**src/rtl/mc14500b_pkg.sv**
```systemverilog
// mc14500b_pkg: shared types for the MC14500B industrial control unit.
//   instruction_t : 4-bit opcode enum, NOPO (0x0) .. NOPF (0xF).
package mc14500b_pkg;

    typedef enum logic [3:0] {
        NOPO = 4'h0,
        LD   = 4'h1,
        LDC  = 4'h2,
        AND  = 4'h3,
        ANDC = 4'h4,
        OR   = 4'h5,
        ORC  = 4'h6,
        XNOR = 4'h7,
        STO  = 4'h8,
        STOC = 4'h9,
        IEN  = 4'hA,
        OEN  = 4'hB,
        JMP  = 4'hC,
        RTN  = 4'hD,
        SKZ  = 4'hE,
        NOPF = 4'hF
    } instruction_t;

endpackage

```
**src/rtl/mc14500b_lu.sv**
```systemverilog
// mc14500b_lu: combinational logic unit of the MC14500B.
//   op      in  instruction_t  current opcode
//   rr      in  1              current result register
//   dg      in  1              gated data input (data_in & IEN)
//   rr_next out 1              next RR; opcodes outside LD..XNOR pass RR through
module mc14500b_lu
    import mc14500b_pkg::*;
(
    input  instruction_t op,
    input  logic         rr,
    input  logic         dg,
    output logic         rr_next
);

    always_comb begin
        rr_next = rr;
        case (op)
            LD:      rr_next = dg;
            LDC:     rr_next = ~dg;
            AND:     rr_next = rr & dg;
            ANDC:    rr_next = rr & ~dg;
            OR:      rr_next = rr | dg;
            ORC:     rr_next = rr | ~dg;
            XNOR:    rr_next = ~(rr ^ dg);
            default: rr_next = rr;
        endcase
    end

endmodule

```
**src/rtl/mc14500b_icu.sv**
```systemverilog
// mc14500b_icu: 1-bit industrial control unit (Motorola MC14500B instruction set).
// Executes one instruction per rising clk edge; all outputs are registered.
//   clk      in   1  system clock
//   rst      in   1  asynchronous active-low reset
//   data_in  in   1  data bus bit D
//   i        in   4  opcode (instruction_t encoding)
//   write    out  1  store strobe
//   data_out out  1  store data, held between stores
//   jmp      out  1  JMP strobe
//   rtn      out  1  RTN strobe
//   flag_o   out  1  NOPO strobe
//   flag_f   out  1  NOPF strobe
//   rr_out   out  1  current result register
// Configuration: define MC14500B_SKIP_EN to enable SKZ/RTN skip behaviour;
// when undefined the skip latch is tied 0 (SKZ is a NOP, RTN only pulses rtn).
module mc14500b_icu
    import mc14500b_pkg::*;
(
    input  logic       clk,
    input  logic       rst,
    input  logic       data_in,
    input  logic [3:0] i,
    output logic       write,
    output logic       data_out,
    output logic       jmp,
    output logic       rtn,
    output logic       flag_o,
    output logic       flag_f,
    output logic       rr_out
);

    instruction_t op;
    logic         rr, ien, oen, skip;
    logic         dg, rr_next;

    assign op     = instruction_t'(i);
    assign dg     = data_in & ien;
    assign rr_out = rr;

    mc14500b_lu u_lu (
        .op      (op),
        .rr      (rr),
        .dg      (dg),
        .rr_next (rr_next)
    );

    // Main state and strobes. A pending skip turns the whole instruction into
    // a NOP, so every update below is gated by ~skip.
    always_ff @(posedge clk or negedge rst) begin
        if (!rst) begin
            rr       <= 1'b0;
            ien      <= 1'b0;
            oen      <= 1'b0;
            data_out <= 1'b0;
            write    <= 1'b0;
            jmp      <= 1'b0;
            rtn      <= 1'b0;
            flag_o   <= 1'b0;
            flag_f   <= 1'b0;
        end else begin
            write  <= 1'b0;
            jmp    <= 1'b0;
            rtn    <= 1'b0;
            flag_o <= 1'b0;
            flag_f <= 1'b0;
            if (!skip) begin
                rr <= rr_next;
                case (op)
                    NOPO: flag_o <= 1'b1;
                    STO:  if (oen) begin data_out <= rr;  write <= 1'b1; end
                    STOC: if (oen) begin data_out <= ~rr; write <= 1'b1; end
                    IEN:  ien    <= data_in;
                    OEN:  oen    <= data_in;
                    JMP:  jmp    <= 1'b1;
                    RTN:  rtn    <= 1'b1;
                    NOPF: flag_f <= 1'b1;
                    default: ;
                endcase
            end
        end
    end

`ifdef MC14500B_SKIP_EN
    // Skip always clears after one instruction, so a skipped SKZ/RTN cannot
    // re-arm it and skips never chain.
    always_ff @(posedge clk or negedge rst) begin
        if (!rst)
            skip <= 1'b0;
        else if (skip)
            skip <= 1'b0;
        else if (op == RTN)
            skip <= 1'b1;
        else if (op == SKZ)
            skip <= ~rr;
        else
            skip <= 1'b0;
    end
`else
    assign skip = 1'b0;
`endif

endmodule

```
**config.mk**
```make
export PLATFORM = asap7
export DESIGN_NAME = mc14500b_icu
export DESIGN_NICKNAME = d
export VERILOG_FILES = /design/src/rtl/mc14500b_pkg.sv /design/src/rtl/mc14500b_lu.sv /design/src/rtl/mc14500b_icu.sv
export SDC_FILE = /design/constraint.sdc
export NUM_CORES = 1
export LEC_CHECK = 0
export BUFFER_PORTS_ARGS = -buffer_cell BUFx3_ASAP7_75t_R
export CAP_MARGIN = 15
export CORE_AREA = 1.2 1.2 5.3 5.5
export CORNER = WC
export CTS_CLUSTER_SIZE = 16
export DETAILED_ROUTE_END_ITERATION = 8
export DIE_AREA = 0 0 6.5 6.7
export PLACE_DENSITY = 0.68
export SLEW_MARGIN = 10
export SYNTH_ARGS = -nofsm -noshare
export SYNTH_HDL_FRONTEND = slang
export SYNTH_HIERARCHICAL = 1
export SYNTH_MINIMUM_KEEP_SIZE = 0
export SYNTH_SLANG_ARGS = --single-unit
```
**constraint.sdc**
```tcl
# times in ps, capacitances in fF
create_clock -name clk -period 410 [get_ports clk]
set_clock_uncertainty 10 [all_clocks]
set_input_delay 82 -clock clk [delete_from_list [all_inputs] [get_ports clk]]
set_output_delay 82 -clock clk [all_outputs]
set_load 5 [all_outputs]
```
; ---- Word level (Yosys, flattened, before mapping)
; Cells that the tools add are included.
[totals]
ff_bits = 9
latchBits = 0
ram_bits = 0
romBits = 0
elab_cells = 49
mem_count = 0
[classes]
add_sub_neg = 0
n_mul = 0
n_div = 0
order_cmp = 0
n_eq_ne = 16
n_shift = 0
muxes = 10
bitwise_logic = 9
n_reduce_logical = 5
[ops]
columns = cell, n
row1 = 4-bit equality test (second input constant), 7
row2 = 4-bit by 3-bit equality test with 1-bit output (second input constant), 4
row3 = 4-bit by 2-bit equality test with 1-bit output (second input constant), 2
row4 = 1-bit 2-to-1 mux, 8
row5 = 1-bit one-hot mux with 7 select lines, 1
row6 = 7-bit nonzero test, 1
row7 = 4-bit by 1-bit equality test with 1-bit output (second input constant), 1
row8 = 4-bit logical NOT, 1
row9 = 2-bit inequality test (second input constant), 2
row10 = 1-bit AND, 3
row11 = 1-bit NOT, 3
row12 = 3-bit AND reduction, 1
row13 = 1-bit bitwise OR, 2
row14 = 1-bit one-hot mux with 2 select lines, 1
row15 = 2-bit nonzero test, 1
row16 = 2-bit OR reduction, 1
row17 = 1-bit XOR, 1

; ---- Logic depth before layout (Yosys ltp)
[logic_depth]
depth_word = 4
ltp_mapped = 6
ltp_nobuf = 6

; ---- Modules after synthesis
; Netlist, hierarchy kept.
[modules_own_cells]
columns = module, n_inst, cells_each, area_each_um2
row1 = mc14500b_icu, 1, 39, 5.803
row2 = mc14500b_lu, 1, 12, 1.108

; ---- Least setup slack after synthesis
; OpenSTA, ideal clock, no wires.
[synth_path]
path_type = register to register
start = register rr, in the netlist rr_out
end = register rr, in the netlist rr_out
setup_ps = 36.0
arrival_time_ps = 299.0
required_time_ps = 364.0
path_slack_ps = 64.9
path_stages_with_launch = 6
path_cell_list = DFFASRHQNx1 -> INVx1 -> AND2x2 -> OA211x2 -> NOR2x1 -> OA222x2
[synth_between]
elab_chain_cells = 3
word_cells_on_any_way = 7
cone_classes = mux (1) / bitwise (6)
[synth_lines]
columns = element, line_no
row1 = start: declaration, mc14500b_icu.sv:33  ; logic rr, ien, oen, skip;
row2 = start signal: assignment, mc14500b_icu.sv:67  ; rr <= rr_next;
row3 = 1-bit XOR, mc14500b_lu.sv:24  ; XNOR: rr_next = ~(rr ^ dg);
row4 = 1-bit NOT, mc14500b_lu.sv:24
row5 = 1-bit one-hot mux with 7 select lines *, mc14500b_lu.sv:17  ; case (op)
row6 = named net rr_next, mc14500b_icu.sv:34  ; logic dg, rr_next;
; Mark *: on every way through the listed nets, which the timed path passes. The rest lies on a longest branch.
; A chain may end at the register's enable or synchronous reset.

; ---- Worst setup path after layout
[layout_path]
start = register rr, in the netlist rr_out
end = output rr_out
[layout_lines]
columns = element, line_no
row1 = end: declaration, mc14500b_icu.sv:29  ; output logic rr_out
; No word-level cell between the ends.

==> impl_metrics.tcl <==
set metrics [dict create \
    yosysTopAreaCell "DFFASRHQNx1" \
    synth_area_leaders "DFFASRHQNx1 49%, INVx1 10%, AND4x2 8.4%, OA21x2 5.9%, OR4x2 3.4%" \
    die_width_um 6.500 \
    drt-total-wl_um 124 \
    ir_worst_vdd_mv 1.367 \
    synth_cell_types 17 \
    report.final.slew_viol_count 0 \
    status "finished clean" \
    wl_m3_um 56 \
    powerDensity_nw_per_um2 5698 \
    crit_fanout 4 \
    grt_pass1_vias 526 \
    start_util_pct 42.14 \
    cts_setup_buffers 0 \
    synth.avg_cell_area_um2 0.1355 \
    detail-route-antenna-nets 0 \
    syn_area_um2 6.911 \
    fillerInstances 97 \
    crit_end "rr_out" \
    crit_start "rr_out" \
    ys_ff_latch 9 \
    grt.overflow.total 0 \
    drive_above_1_share_pct 44.74 \
    rr_worst_depth 6 \
    ys_warn_count 33 \
    critPathCaptureType "primary output" \
    grt_max_degree 12 \
    clock_latency_ps 56 \
    crit_slowest_cell "DFFASRHQNx1" \
    place.gp.congestion 0.4716 \
    cts_made_buffers 3 \
    die_h_um 6.700 \
    p_leak_uw 0.09190 \
    synth-xor-area-share_pct 2.532 \
    synthSimpleGateAreaFrac_pct 24.89 \
    use_m3_pct 7.088 \
    drt_iter0_markers 23 \
    synth_top_area_share_pct 49.37 \
    utilization_pct 58.31 \
    vias 521 \
    avgViaCountPerCell 4.915 \
    slew_headroom_pct 83.19 \
    r2r_setup_slack_ps 85 \
    num-nets-final 84 \
    grt_use_m2_pct 8.160 \
    cts_tree "built" \
    synth_fa_ha_area_share_pct 0 \
    hold_viol 0 \
    cp_slowest_stage_delay_ps 106 \
    grt_pass1_wl_um 218 \
    m4_usage_pct 1.843 \
    period_minus_slack_ps 340.4 \
    cts_sinks 9 \
    worstReg2RegStart "ien" \
    arrival_ps 248 \
    ios 14 \
    dieArea_um2 43.55 \
    diodes 0 \
    grtUsageTotal_pct 4.165 \
    m4_length_um 10 \
    area_growth_pct 38.40 \
    tightest_slew_ps 53.81 \
    rows 15 \
    fmax_ghz 2.937 \
    post_drt_wl_per_cell_um 1.170 \
    seq_area_frac_synth_pct 49.37 \
    post_cts_resized 0 \
    netlist_instances 51 \
    tns_ps 0 \
    root_buffer "BUFx2" \
    cts_max_path_buffers 2 \
    finalCritPeriodShare_pct 83.03 \
    crit_buf_inv 2 \
    dp_hpwl_um 94.20 \
    coreArea_um2 16.40 \
    io_buffers 13 \
    first_pass_iters 3 \
    synth_compound_area_share_pct 11.60 \
    cp_top_family "flip-flops" \
    worstSetupPathDepth 2 \
    gr-max-usage-layer "M2" \
    setup_violations 0 \
    wl_m2_um 45 \
    start_kind "flop" \
    r2r-end "rr_out" \
    fin_total_pwr_uw 54.50 \
    critPathRequiredTime_ps 318 \
    rsz0062_at_grt "no" \
    crit_chain "INVx1 > BUFx3" \
    cts_hold_buf 0 \
    cap_violations 0 \
    criticalPathCategory "reg2out" \
    cts_max_level 1 \
    synth_comb_area_leader "simple AND/OR/NAND/NOR gates" \
    clk_pin_slew_ps 28 \
    drc_errors 0 \
    hp-class "in2async" \
]
==> worst reg2reg max path, delay by kind of cell, from the launching register on <==
family                 cells  stage delay [ps]
AND/OR/NAND/NOR            2               56
buffers and inverters      2               40
flip-flops                 1               92
AO/OA/AOI/OAI              2              103
==> registers in the layout, summed over array words and instances (netlist names) <==
name and cells:
rtn 1, jmp 1, ien 1, data_out 1, rr_out 1, flag_f 1, oen 1, write 1
flag_o 1
==> how the worst min path moves through the flow <==
stage / startpoint / to / slack, ps
after floorplan: rst / data_out / 44
after global placement: rst / rtn / 70
after detailed placement: rst / jmp / 70
after CTS: rst / jmp / 7
after global routing: rst / rtn / 5
final: rst / data_out / 7
==> cells in the final DEF (no fill, tap or decap) <==
cell and instances:
DFFASRHQNx1 9, INVx2 1, TIEHIx1 9, AND5x1 1
BUFx2 4, OA222x2 1, OA21x2 4, OR4x2 2
BUFx3 13, OA211x2 1, AND2x2 2, OR4x1 1
XNOR2x1 1, AND4x1 1, NOR2x1 2, AND4x2 5
AO21x2 1, OR5x1 2, INVx1 16
==> per-layer routing <==
layer	vias to the layer above	part of all wire (%)
M6	0	0
M5	0	8.9
M4	7	8.1
M7	-	0
M3	23	45
M2	280	36
M1	211	-
==> logic make-up after synthesis <==
kind of cell / after synthesis
and+or+nand+nor: 16
buffers and inverters: 17
AOI/OAI and AO/OA: 7
other: 1
DFF: 9
xor gates and xnor gates: 1
==> power by group <==
part / switching (µW) / internal (µW) / total, µW
combinational: 10.5 / 9.12 / 19.7
clock: 6.97 / 7.66 / 14.6
sequential: 1.34 / 18.8 / 20.2
==> stage by stage <==
step	area [µm²]	worst slack, ps	hold WS, ps	instances
3_5_place_dp	9.273	86.13	70.43	102
4_1_cts	9.564	70.45	6.711	106
5_1_grt	9.564	60.26	4.512	106
2_1_floorplan	7.261	64.93	43.75	59
3_3_place_gp	9.273	90.20	69.82	102
6_report	9.564	69.56	6.774	106
==> area by class of cell <==
type	instances	area (µm²)	share of cell area [%]
sequential	9	3.412	35.67
multi-input combinational	24	2.697	28.20
timing repair buffer	13	1.137	11.89
tap	30	0.8748	9.146
inverter	17	0.7582	7.927
tie	9	0.3937	4.116
clock buffer	4	0.2916	3.049
==> synth_stat cells <==
library cell,count
INVx1,16
DFFASRHQNx1,9
AND4x2,5
OA21x2,4
AND2x2,2
NOR2x1,2
OR4x2,2
OR5x1,2
AND4x1,1
AND5x1,1
AO21x2,1
INVx2,1
OA211x2,1
OA222x2,1
OR4x1,1
TIEHIx1,1
XNOR2x1,1
(Power assumes the default switching activity.)
